<file path="config.mk">
export PLATFORM = asap7
export DESIGN_NAME = branch_flag_unit
export DESIGN_NICKNAME = d
export VERILOG_FILES = /design/src/rtl/branch_flag_unit.sv
export SDC_FILE = /design/constraint.sdc
export NUM_CORES = 1
export LEC_CHECK = 0
export BUFFER_PORTS_ARGS = -buffer_cell BUFx2_ASAP7_75t_R
export CORE_AREA = 1 1 15.4 15.6
export CORNER = BC
export CTS_CLUSTER_DIAMETER = 10
export CTS_CLUSTER_SIZE = 8
export DETAILED_ROUTE_END_ITERATION = 10
export DIE_AREA = 0 0 16.4 16.6
export HOLD_SLACK_MARGIN = 6.0
export PLACE_DENSITY = 0.79
export SYNTH_ARGS = -nofsm -noshare
export SYNTH_HDL_FRONTEND = slang
export SYNTH_SLANG_ARGS = --single-unit
</file>
<file path="constraint.sdc">
# times in ps, capacitances in fF
create_clock -name clk -period 360 [get_ports clk]
set_clock_uncertainty 20 [all_clocks]
set_input_delay 72 -clock clk [delete_from_list [all_inputs] [get_ports clk]]
set_output_delay 72 -clock clk [all_outputs]
set_load 3 [all_outputs]
</file>
<file path="src/rtl/branch_flag_unit.sv">
// rtl/branch_flag_unit.sv - branch resolution, flag register and fetch PC sequencing
// Taken branches redirect pc and hold flush high for FLUSH_CYCLES unstalled cycles.
module branch_flag_unit #(
  parameter logic [31:0] RESET_PC     = 32'h0000_0000,
  parameter int          FLUSH_CYCLES = 2
) (
  input  logic        clk,
  input  logic        rst_n,
  input  logic        alu_valid,
  input  logic        flag_we,
  input  logic        alu_zflag,
  input  logic        alu_carryflag,
  input  logic        alu_signflag,
  input  logic        alu_overflowflag,
  input  logic        pc_stall,
  input  logic        br_valid,
  output logic        br_ready,
  input  logic [3:0]  br_type,
  input  logic [31:0] br_pc,
  input  logic [31:0] br_offset,
  input  logic [31:0] rs_value,
  output logic [31:0] pc,
  output logic        flush,
  output logic        link_we,
  output logic [31:0] link_value,
  output logic [3:0]  flags,
  output logic        misalign_err
);

  typedef enum logic {RUN, FLUSH} state_t;

  localparam logic [2:0] FLUSH_LAST = 3'(FLUSH_CYCLES - 1);

  state_t      state;
  logic [2:0]  count;
  logic        flag_load;
  logic [3:0]  eff_flags;
  logic [31:0] rel_target;
  logic [31:0] target;
  logic        taken;
  logic        accept;
  logic        is_bl;
  logic        misaligned;

  assign br_ready = (state == RUN) && !pc_stall;

  // Conditions see the flags being written this edge, not the stale register.
  always_comb begin
    flag_load  = alu_valid && flag_we;
    eff_flags  = flag_load ? {alu_zflag, alu_carryflag, alu_signflag, alu_overflowflag} : flags;
    rel_target = br_pc + (br_offset << 2);
    target     = (br_type == 4'b0001) ? rs_value : rel_target;
    accept     = br_valid && br_ready;
    is_bl      = (br_type == 4'b0101);
    misaligned = (target[1:0] != 2'b00);
    taken      = 1'b0;
    case (br_type)
      4'b0000: taken = 1'b1;
      4'b0001: taken = 1'b1;
      4'b0010: taken = rs_value[31];
      4'b0011: taken = (rs_value == 32'd0);
      4'b0100: taken = (rs_value != 32'd0);
      4'b0101: taken = 1'b1;
      4'b0110: taken = eff_flags[2];
      4'b0111: taken = !eff_flags[2];
      4'b1000: taken = eff_flags[1];
      4'b1001: taken = !eff_flags[1];
      4'b1010: taken = eff_flags[0];
      4'b1011: taken = !eff_flags[0];
      default: taken = 1'b0;
    endcase
  end

  always_ff @(posedge clk or negedge rst_n) begin
    if (!rst_n) begin
      state        <= RUN;
      count        <= 3'd0;
      pc           <= RESET_PC;
      flush        <= 1'b0;
      flags        <= 4'b0000;
      link_we      <= 1'b0;
      link_value   <= 32'd0;
      misalign_err <= 1'b0;
    end else begin
      if (flag_load)
        flags <= eff_flags;
      link_we      <= accept && is_bl;
      misalign_err <= accept && taken && misaligned;
      if (accept && is_bl)
        link_value <= br_pc + 32'd4;
      if (!pc_stall) begin
        case (state)
          RUN: begin
            if (accept && taken && !misaligned) begin
              pc    <= target;
              state <= FLUSH;
              flush <= 1'b1;
              count <= FLUSH_LAST;
            end else begin
              pc <= pc + 32'd4;
            end
          end
          FLUSH: begin
            pc <= pc + 32'd4;
            if (count == 3'd0) begin
              state <= RUN;
              flush <= 1'b0;
            end else begin
              count <= count - 3'd1;
            end
          end
          default: state <= RUN;
        endcase
      end
    end
  end

endmodule

</file>
==> run summary, run 1 <==
result of the run = complete, no violations
peak supply drop = 3.245 mV
HPWL after DPL = 2029 um
share of the cycle needed by the critical path after routing = 95.22%
number of cells on the worst reg-to-reg path = 9
count of synthesis-stage warnings from yosys = 1
number of CTS-inserted buffers = 9
Port-buffer cells = 177
count of final setup violators = 0
clock tree from TritonCTS = built
M3 wire length = 1117 um
worst-path maximum fanout = 8
post-synthesis to final-layout area growth = 19.58%
Die Wd = 16.40 um
Critical Path Sink Type = register
number of max-cap violations = 0
clock net sink count = 73
number of global-route vias before repair = 8176
arrival time of data at the critical path endpoint = 359 ps
Setup Total Neg Slack = 0 ps
summed area of non-filler cells in the final layout = 123.5 um2
iteration-0 DRC count of the detailed router = 187
global-route wire length before repair = 3918 um
Via-to-Cell Ratio = 7.416
drt drc = 0
wire per inst = 2.074 um
number of routed nets with antenna violations = 0
Congestion Overflow GR = 0
Max Clock Freq = 2.917 GHz
root cell of the clock tree = BUFx4
setup repair after global routing missed its margin = false
type of the worst setup path = reg2reg
total power divided by cell area = 11810 nW/um2
Worst Setup Start Kind = register
max-slew violation count = 0
clock latency at the later pin of the worst-skew pair = 49 ps
wire length on M2 = 890 um
area of combinational cells with multiple inputs = 68.04 um2
post-cts gate resize count = 0
Diodes inserted = 0
Cell variety after synth = 40
fraction of final layout cells sized beyond drive strength 1 = 46.29%
num rows = 53
total of fill cells in the finished design = 1204
Die Outline Area = 272.2 um2
slew at the pin with the worst max-slew slack = 93.43 ps
Starting Density = 50.24%
total routing resource utilization after global routing = 10.99%
routed vias = 8877
Vert. Die Dim = 16.60 um
cts hold-fix bufs = 0
routed wire length on M4 = 358 um
cell area reported after detailed placement = 121.8 um2
post-synthesis average cell area = 0.1218 um2
dominant cell type by area after synthesis = DFFASRHQNx1
flip-flop and latch area = 27.67 um2
number of hold-slack violations in the final timing report = 0
number of levels in the clock H-tree = 3
post-CTS clock slew at the launch and capture registers of the worst setup and hold paths = 21 ps
detailed-router iteration count before antenna repair = 4
final RePlAce weighted congestion = 0.5963
I/O pin cnt = 182
routed wire length = 2483 um
maximum number of pins on one net before global-route repair = 43
HP Class = in2async
worst relative slew slack = 70.80%
top post-synthesis cells by area = DFFASRHQNx1 (27%), AO21x1 (7.4%), XOR2x2 (6.5%), OA21x2 (5.9%), AND2x2 (4.6%)
buffers from clock root to sink, at most = 2
required time worst endpoint = 376 ps
post-layout net count = 1197
commonest non-fill, non-tap cell in the layout = BUFx2
area share of the largest cell type after synthesis = 26.80%
final worst path period need = 342.8 ps
synthesized cell area = 103.3 um2
sequential share of the synthesized area = 26.80%
leakage power of the design = 74.75 nW
commonest cells after routing, fill and taps aside = BUFx2 (178), INVx1 (100), AO21x1 (87), DFFASRHQNx1 (73), TIEHIx1 (73)
area inside the core boundary = 205.5 um2
number of buffers inserted to repair setup after CTS = 0
number of instances in the synthesized netlist = 848
number of storage elements in the synthesis netlist = 73
-- final timing paths --
| path | startpoint | endpoint | slack [ps] |
|---|---|---|---|
| worst max-delay path | pc[2] | pc[31] | 17 |
| worst min-delay path | rst_n | link_value[30] | 10 |
| worst max register to register | pc[2] | pc[31] | 17 |
| worst min register to register | count[2] | count[2] | 17 |
| max in group asynchronous | rst_n | pc[5] | 238 |
| min in group clk | count[2] | count[2] | 17 |
-- per-stage QoR --
stage / setup slack [ps] / utilization (%) / std cells / total power [mW] / hold slack (ps)
finish: 17.19 / 60.08 / 1197 / 1.458 / 9.598
global route: 10.91 / 60.08 / 1197 / 1.507 / 6.666
CTS: 19.02 / 60.08 / 1197 / 1.461 / 9.872
detailed placement: 12.87 / 59.26 / 1181 / 1.252 / 17.29
global placement: 12.29 / 59.26 / 1181 / 1.245 / 16.32
floorplan: 1.536 / - / 921 / 1.046 / 14.92
-- layout make-up --
| type | instances | area share, % |
|---|---|---|
| multi-input combinational | 624 | 55.10 |
| inverter | 100 | 3.542 |
| tap | 106 | 2.503 |
| timing repair buffer | 203 | 12.43 |
| tie | 75 | 2.656 |
| clock inverter | 5 | 0.3660 |
| sequential | 73 | 22.41 |
| clock buffer | 11 | 0.9917 |
-- report_power, final --
part,total [mW],switching [mW],leakage [nW],internal [mW]
clock,0.215,0.124,1.30,0.0913
sequential,0.503,0.0815,8.48,0.421
combinational,0.740,0.368,65.0,0.373
-- state kept, by name, indices dropped and copies added, names as in the netlist --
| register | count |
|---|---|
| flags | 4 |
| misalign_err | 1 |
| link_value | 32 |
| state | 1 |
| pc | 30 |
| link_we | 1 |
| flush | 1 |
| count | 3 |
-- layer usage --
metal,up-vias,GRT usage [%]
M7,-,0
M6,0,0
M5,2,3.789
M4,115,4.277
M3,636,20.01
M2,4770,26.17
M1,3354,-
-- cell usage after synthesis --
cell	count
BUFx3	3
XNOR2x2	27
NAND3x1	1
AO21x1	87
MAJx2	27
AND3x1	44
XOR2x2	42
TIELOx1	1
AOI22x1	4
DFFASRHQNx1	73
BUFx2	46
OR5x1	8
OR3x2	1
OR2x2	31
OA211x2	32
AOI211x1	3
OR4x1	12
AO221x1	16
AO32x1	6
OAI22x1	1
INVx1	100
OA22x2	2
NAND2x1	34
AO222x2	1
AO22x1	6
OA21x2	60
NOR2x1	28
AND4x2	2
OAI21x1	15
OA31x2	2
AO31x2	1
OR3x1	33
AOI21x1	22
AND2x2	54
NOR3x1	2
AO211x2	1
AND5x1	5
FAx1	1
TIEHIx1	1
AND4x1	13
-- kinds of logic after synthesis --
kind of cell / share of synthesized area [%]
simple gates: 23.70
buf+inv: 7.737
compound gates: 27.33
flops: 26.80
fa+ha+maj: 3.628
other cells: 0.08471
xor+xnor: 10.72
-- worst max-delay path: stages (launching register included) --
cell and delay [ps]:
DFFASRHQNx1 53, OR3x2 38, OR5x1 44, OR4x1 32, OR5x1 37, OR4x1 30, OR2x2 21, OR5x1 33
INVx1 7, OR3x1 12
Power figures use the tool's default switching activity.
==> inputs of run 2 (changes only) <==
--- a/config.mk
+++ b/config.mk
@@ -6,12 +6,12 @@
 export NUM_CORES = 1
 export LEC_CHECK = 0
 export BUFFER_PORTS_ARGS = -buffer_cell BUFx2_ASAP7_75t_R
-export CORE_AREA = 1 1 15.4 15.6
+export CORE_AREA = 1 1 16.1 14.8
 export CORNER = BC
 export CTS_CLUSTER_DIAMETER = 10
 export CTS_CLUSTER_SIZE = 8
 export DETAILED_ROUTE_END_ITERATION = 10
-export DIE_AREA = 0 0 16.4 16.6
+export DIE_AREA = 0 0 17.1 15.8
 export HOLD_SLACK_MARGIN = 6.0
 export PLACE_DENSITY = 0.79
 export SYNTH_ARGS = -nofsm -noshare
==> run 2 against run 1 <==
  * Total power increased by 1.5%
  * Clock-buffer cell count grew 2
  * Fmax rose by 2.2%
  * Largest power group unchanged
==> run summary, run 2 (same netlist as run 1, synthesis figures left out) <==
Congestion Overflow GR = 0 (unchanged)
I/O pin cnt = 182 (unchanged)
number of max-cap violations = 0 (unchanged)
type of the worst setup path = reg2reg (unchanged)
fraction of final layout cells sized beyond drive strength 1 = 46.39% (was 46.29%)
root cell of the clock tree = BUFx4 (unchanged)
count of final setup violators = 0 (unchanged)
HP Class = in2async (unchanged)
max-slew violation count = 0 (unchanged)
commonest non-fill, non-tap cell in the layout = BUFx2 (unchanged)
routed wire length = 2467 um (was 2483 um)
Die Wd = 17.10 um (was 16.40 um)
Reg-to-Reg End = pc[31] (unchanged)
arrival time of data at the critical path endpoint = 351 ps (was 359 ps)
post-layout net count = 1199 (was 1197)
share of the cycle needed by the critical path after routing = 93.20% (was 95.22%)
final RePlAce weighted congestion = 0.5847 (was 0.5963)
area inside the core boundary = 203.4 um2 (was 205.5 um2)
routed vias = 8749 (was 8877)
number of levels in the clock H-tree = 3 (unchanged)
iteration-0 DRC count of the detailed router = 176 (was 187)
placed cell count = 1177 (was 1181)
commonest cells after routing, fill and taps aside = BUFx2 (178), INVx1 (100), AO21x1 (87), DFFASRHQNx1 (73), TIEHIx1 (73) (unchanged)
peak supply drop = 4.989 mV (was 3.245 mV)
Starting Density = 50.77% (was 50.24%)
number of CTS-inserted buffers = 9 (unchanged)
global-route wire length before repair = 3805 um (was 3918 um)
worst slack, placed = 12.60 ps (was 12.87 ps)
num rows = 50 (was 53)
non-filler instance count after layout = 1193 (was 1197)
required time worst endpoint = 375 ps (was 376 ps)
cts hold-fix bufs = 0 (unchanged)
result of the run = complete, no violations (unchanged)
Max Clock Freq = 2.981 GHz (was 2.917 GHz)
post-CTS clock slew at the launch and capture registers of the worst setup and hold paths = 20 ps (was 21 ps)
clock tree from TritonCTS = built (unchanged)
post-cts gate resize count = 0 (unchanged)
total routing resource utilization after global routing = 10.80% (was 10.99%)
clock latency at the later pin of the worst-skew pair = 49 ps (about the same)
registers with the highest flip-flop counts = link_value (32), pc (30), flags (4) (unchanged)
number of buffers inserted to repair setup after CTS = 0 (unchanged)
number of cells on the worst reg-to-reg path = 9 (unchanged)
Max stage delay cell, worst path = DFFASRHQNx1 (unchanged)
Vert. Die Dim = 15.80 um (was 16.60 um)
number of global-route vias before repair = 7912 (was 8176)
series of cell instances along the critical path = OR3x1 > OR5x1 > OR4x1 > OR5x1 > OR4x1 > OR2x2 > OR5x1 > INVx1 > OR3x1 (was OR3x2 > OR5x1 > OR4x1 > OR5x1 > OR4x1 > OR2x2 > OR5x1 > INVx1 > OR3x1)
number of routed nets with antenna violations = 0 (unchanged)
category of cells accounting for the largest share of critical-path delay = simple AND/OR/NAND/NOR gates (unchanged)
worst reg2reg setup slack = 24 ps (was 17 ps)
number of hold-slack violations in the final timing report = 0 (unchanged)
register ranked first by flip-flop count = link_value (unchanged)
final worst path period need = 335.5 ps (was 342.8 ps)
drt drc = 0 (unchanged)
total power divided by cell area = 11960 nW/um2 (was 11810 nW/um2)
maximum number of pins on one net before global-route repair = 44 (was 43)
post-synthesis to final-layout area growth = 19.84% (was 19.58%)
Critical Path Sink Type = register (unchanged)
Diodes inserted = 0 (unchanged)
Via-to-Cell Ratio = 7.334 (was 7.416)
max reg flops = 32 (unchanged)
slowest cell delay on critical path = 53 ps (about the same)
count of buffer and inverter cells on the critical path = 1 (unchanged)
buffers from clock root to sink, at most = 2 (unchanged)
launch instance of the worst register-to-register path = pc[6] (was pc[2])
Worst Setup Start Kind = register (unchanged)
worst relative slew slack = 65.96% (was 70.80%)
slew at the pin with the worst max-slew slack = 108.9 ps (was 93.43 ps)
Port-buffer cells = 177 (unchanged)
setup repair after global routing missed its margin = false (unchanged)
Worst Setup Slack, final = 24.49 ps (was 17.19 ps)
leakage power of the design = 75.31 nW (was 74.75 nW)
HPWL after DPL = 2033 um (was 2029 um)
clock net sink count = 73 (unchanged)
detailed-router iteration count before antenna repair = 4 (unchanged)
Die Outline Area = 270.2 um2 (was 272.2 um2)
cell mode on critical path = OR5x1 (unchanged)
wire per inst = 2.068 um (was 2.074 um)
Setup Total Neg Slack = 0 ps (unchanged)
worst-path maximum fanout = 5 (was 8)
-- run 2: power by group --
group	internal (mW)	switching, mW	leakage (nW)
logic	0.374	0.369	65.3
registers	0.422	0.0810	8.48
clock network	0.118	0.116	1.52
-- run 2: how the worst max path moves through the flow --
stage	start	to	slack, ps	cells past startpoint
floorplan	br_pc[4]	link_value[31]	2	10
global route	pc[6]	pc[31]	17	9
CTS	pc[6]	pc[31]	26	9
detailed placement	br_pc[5]	link_value[31]	13	10
global placement	alu_valid	pc[23]	13	11
finish	pc[6]	pc[31]	24	9
-- run 2: area by class of cell --
type / count / area (um2)
Clock buffer: 13 / 1.633
Clock inverter: 3 / 0.2479
Fill cell: 1187 / 79.64
Inverter: 100 / 4.374
Multi-Input combinational cell: 624 / 68.04
Sequential cell: 73 / 27.67
Tap cell: 100 / 2.916
Tie cell: 75 / 3.281
Timing Repair Buffer: 205 / 15.59
-- run 2: per-stage QoR --
| stage | hold slack [ps] | instance area [um2] | power (mW) | utilization (%) |
|---|---|---|---|---|
| after global routing | 17.21 | 123.8 | 1.530 | 60.85 |
| after detailed placement | 16.44 | 121.9 | 1.255 | 59.92 |
| final | 16.64 | 123.8 | 1.480 | 60.85 |
| after floorplan | 14.92 | 107.0 | 1.046 | - |
| after CTS | 16.57 | 123.8 | 1.486 | 60.85 |
| after global placement | 15.79 | 121.9 | 1.248 | 59.92 |
-- run 2: layer usage --
metal  up-vias  track usage, %  wire [um]
M7           -               0          0
M6           0               0          0
M5           2           3.606        124
M4         105           4.412        320
M3         606           19.47       1062
M2        4678           25.71        960
M1        3358               -          -
==> inputs of run 3 (changes only) <==
--- a/config.mk
+++ b/config.mk
@@ -14,6 +14,7 @@
 export DIE_AREA = 0 0 17.1 15.8
 export HOLD_SLACK_MARGIN = 6.0
 export PLACE_DENSITY = 0.79
+export SETUP_SLACK_MARGIN = 50.0
 export SYNTH_ARGS = -nofsm -noshare
 export SYNTH_HDL_FRONTEND = slang
 export SYNTH_SLANG_ARGS = --single-unit
==> run 3 against run 2 <==
  * Fmax is 9.1% higher
  * Register-to-register slack better by 28 ps
  * Die area stayed put
  * Sequential power is 0.8% lower
  * Core utilization is 0.20 points higher
  * First-iteration DRC count is 0.57% higher
  * Non-clock buffer count is 7 higher
  * Flip-flop and latch count stayed put
  * Total power is 0.54% higher
  * Critical endpoint is now pc[30]
==> run summary, run 3 (same netlist as run 1, synthesis figures left out) <==
result of the run = complete, no violations (unchanged)
Worst Setup Slack, final = 52.47 ps (was 24.49 ps)
share of the cycle needed by the critical path after routing = 85.42% (was 93.20%)
launching element of the worst setup path = pc[3] (was pc[6])
clock latency at the later pin of the worst-skew pair = 49 ps (about the same)
detailed-router iteration count before antenna repair = 4 (unchanged)
clock net sink count = 73 (unchanged)
global-route wire length before repair = 3955 um (was 3805 um)
leakage power of the design = 75.64 nW (was 75.31 nW)
post-synthesis to final-layout area growth = 20.23% (was 19.84%)
buffers from clock root to sink, at most = 2 (unchanged)
Die Wd = 17.10 um (unchanged)
maximum number of pins on one net before global-route repair = 43 (was 44)
Critical Path Sink Type = register (unchanged)
post-CTS clock slew at the launch and capture registers of the worst setup and hold paths = 20 ps (about the same)
slew at the pin with the worst max-slew slack = 168.9 ps (was 108.9 ps)
Setup Total Neg Slack = 0 ps (unchanged)
count of final setup violators = 0 (unchanged)
Diodes inserted = 0 (unchanged)
root cell of the clock tree = BUFx4 (unchanged)
I/O pin cnt = 182 (unchanged)
required time worst endpoint = 376 ps (was 375 ps)
commonest cells after routing, fill and taps aside = BUFx2 (177), INVx1 (100), AO21x1 (85), DFFASRHQNx1 (73), TIEHIx1 (73) (was BUFx2 (178), INVx1 (100), AO21x1 (87), DFFASRHQNx1 (73), TIEHIx1 (73))
Port-buffer cells = 177 (unchanged)
number of global-route vias before repair = 8138 (was 7912)
registers with the highest flip-flop counts = link_value (32), pc (30), flags (4) (unchanged)
Die Outline Area = 270.2 um2 (unchanged)
drt drc = 0 (unchanged)
post-layout net count = 1206 (was 1199)
HP Class = reg2reg (was in2async)
HPWL after DPL = 2035 um (was 2033 um)
worst slack, placed = 9.084 ps (was 12.60 ps)
worst relative slew slack = 47.23% (was 65.96%)
clock tree from TritonCTS = built (unchanged)
total power divided by cell area = 11990 nW/um2 (was 11960 nW/um2)
num rows = 50 (unchanged)
total routing resource utilization after global routing = 11.23% (was 10.80%)
Max Clock Freq = 3.252 GHz (was 2.981 GHz)
number of levels in the clock H-tree = 3 (unchanged)
worst-path maximum fanout = 4 (was 5)
launch instance of the worst register-to-register path = pc[3] (was pc[6])
commonest non-fill, non-tap cell in the layout = BUFx2 (unchanged)
arrival time of data at the critical path endpoint = 323 ps (was 351 ps)
wire per inst = 2.093 um (was 2.068 um)
final RePlAce weighted congestion = 0.5922 (was 0.5847)
final core utilization = 61.05% (was 60.85%)
max reg flops = 32 (unchanged)
Worst Setup Start Kind = register (unchanged)
routed wire length = 2512 um (was 2467 um)
Congestion Overflow GR = 0 (unchanged)
peak supply drop = 4.764 mV (was 4.989 mV)
number of CTS-inserted buffers = 9 (unchanged)
setup repair after global routing missed its margin = true (was false)
Starting Density = 50.77% (unchanged)
Via-to-Cell Ratio = 7.323 (was 7.334)
fraction of final layout cells sized beyond drive strength 1 = 46.91% (was 46.39%)
final hold slack = 16.47 ps (was 16.64 ps)
number of hold-slack violations in the final timing report = 0 (unchanged)
type of the worst setup path = reg2reg (unchanged)
register ranked first by flip-flop count = link_value (unchanged)
cts hold-fix bufs = 0 (unchanged)
source of the worst hold timing path = count[2]
Vert. Die Dim = 15.80 um (unchanged)
area inside the core boundary = 203.4 um2 (unchanged)
final worst path period need = 307.5 ps (was 335.5 ps)
iteration-0 DRC count of the detailed router = 177 (was 176)
number of max-cap violations = 0 (unchanged)
number of routed nets with antenna violations = 0 (unchanged)
routed vias = 8788 (was 8749)
max-slew violation count = 0 (unchanged)
==> run 3: cell types whose count changed in the layout (fill, tap and decap cells not counted), sizes merged <==
cell | previous run | this run
BUF | 218 | 223
INV | 103 | 105
==> run 3: metrics by stage <==
| step | cells | power (mW) | cell area (um2) |
|---|---|---|---|
| final | 1200 | 1.488 | 124.2 |
| after global routing | 1200 | 1.539 | 124.2 |
| after detailed placement | 1173 | 1.256 | 121.5 |
| after floorplan | 921 | 1.049 | 107.8 |
| after global placement | 1173 | 1.246 | 121.5 |
| after CTS | 1194 | 1.482 | 123.6 |
==> run 3: path summary, 6_finish.rpt <==
kind                                  endpoint  slack, ps  depth (start not counted)
min in group asynchronous       link_value[26]         17                          1
worst min register to register        count[2]         16                          1
worst min-delay path                  count[2]         16                          1
worst max register to register          pc[30]         52                          9
worst max-delay path                    pc[30]         52                          9
max in group asynchronous       link_value[19]        221                          2
==> run 3: routing by layer <==
layer / vias to the layer above / share of wire (%) / track usage [%] / wire, um
M1: 3372 / - / - / -
M2: 4699 / 38 / 26.37 / 945
M3: 609 / 44 / 20.51 / 1094
M4: 108 / 14 / 4.525 / 340
M5: 0 / 5.2 / 3.850 / 131
M6: 0 / 0 / 0 / 0
M7: - / 0 / 0 / 0
==> run 3: area by class of cell <==
class,instances,area (um2)
Tie cell,75,3.281
Clock inverter,5,0.4374
Timing Repair Buffer,212,16.08
Sequential cell,73,27.67
Clock buffer,11,1.268
Multi-Input combinational cell,624,68.13
Tap cell,100,2.916
Inverter,100,4.374
Fill cell,1199,79.23
==> run 3: report_power, final <==
| part | internal [mW] | switching, mW | leakage [nW] |
|---|---|---|---|
| registers | 0.421 | 0.0773 | 8.48 |
| logic | 0.391 | 0.380 | 65.8 |
| clock network | 0.0937 | 0.125 | 1.32 |
==> run 3: critical path, cell delays in order (launching register included) <==
cell,delay [ps]
DFFASRHQNx1,49
OR3x2,28
OR5x1,41
OR4x1,32
OR5x1,31
OR4x1,27
OR2x2,21
OR3x1,19
AND2x2,15
OAI22x1,9
==> run 3: repair_timing <==
action                     4_1_cts  5_1_grt
gates resized for setup          0        0
pin swaps                        3        1
setup buffers                    5        6
setup endpoints to repair        3        2
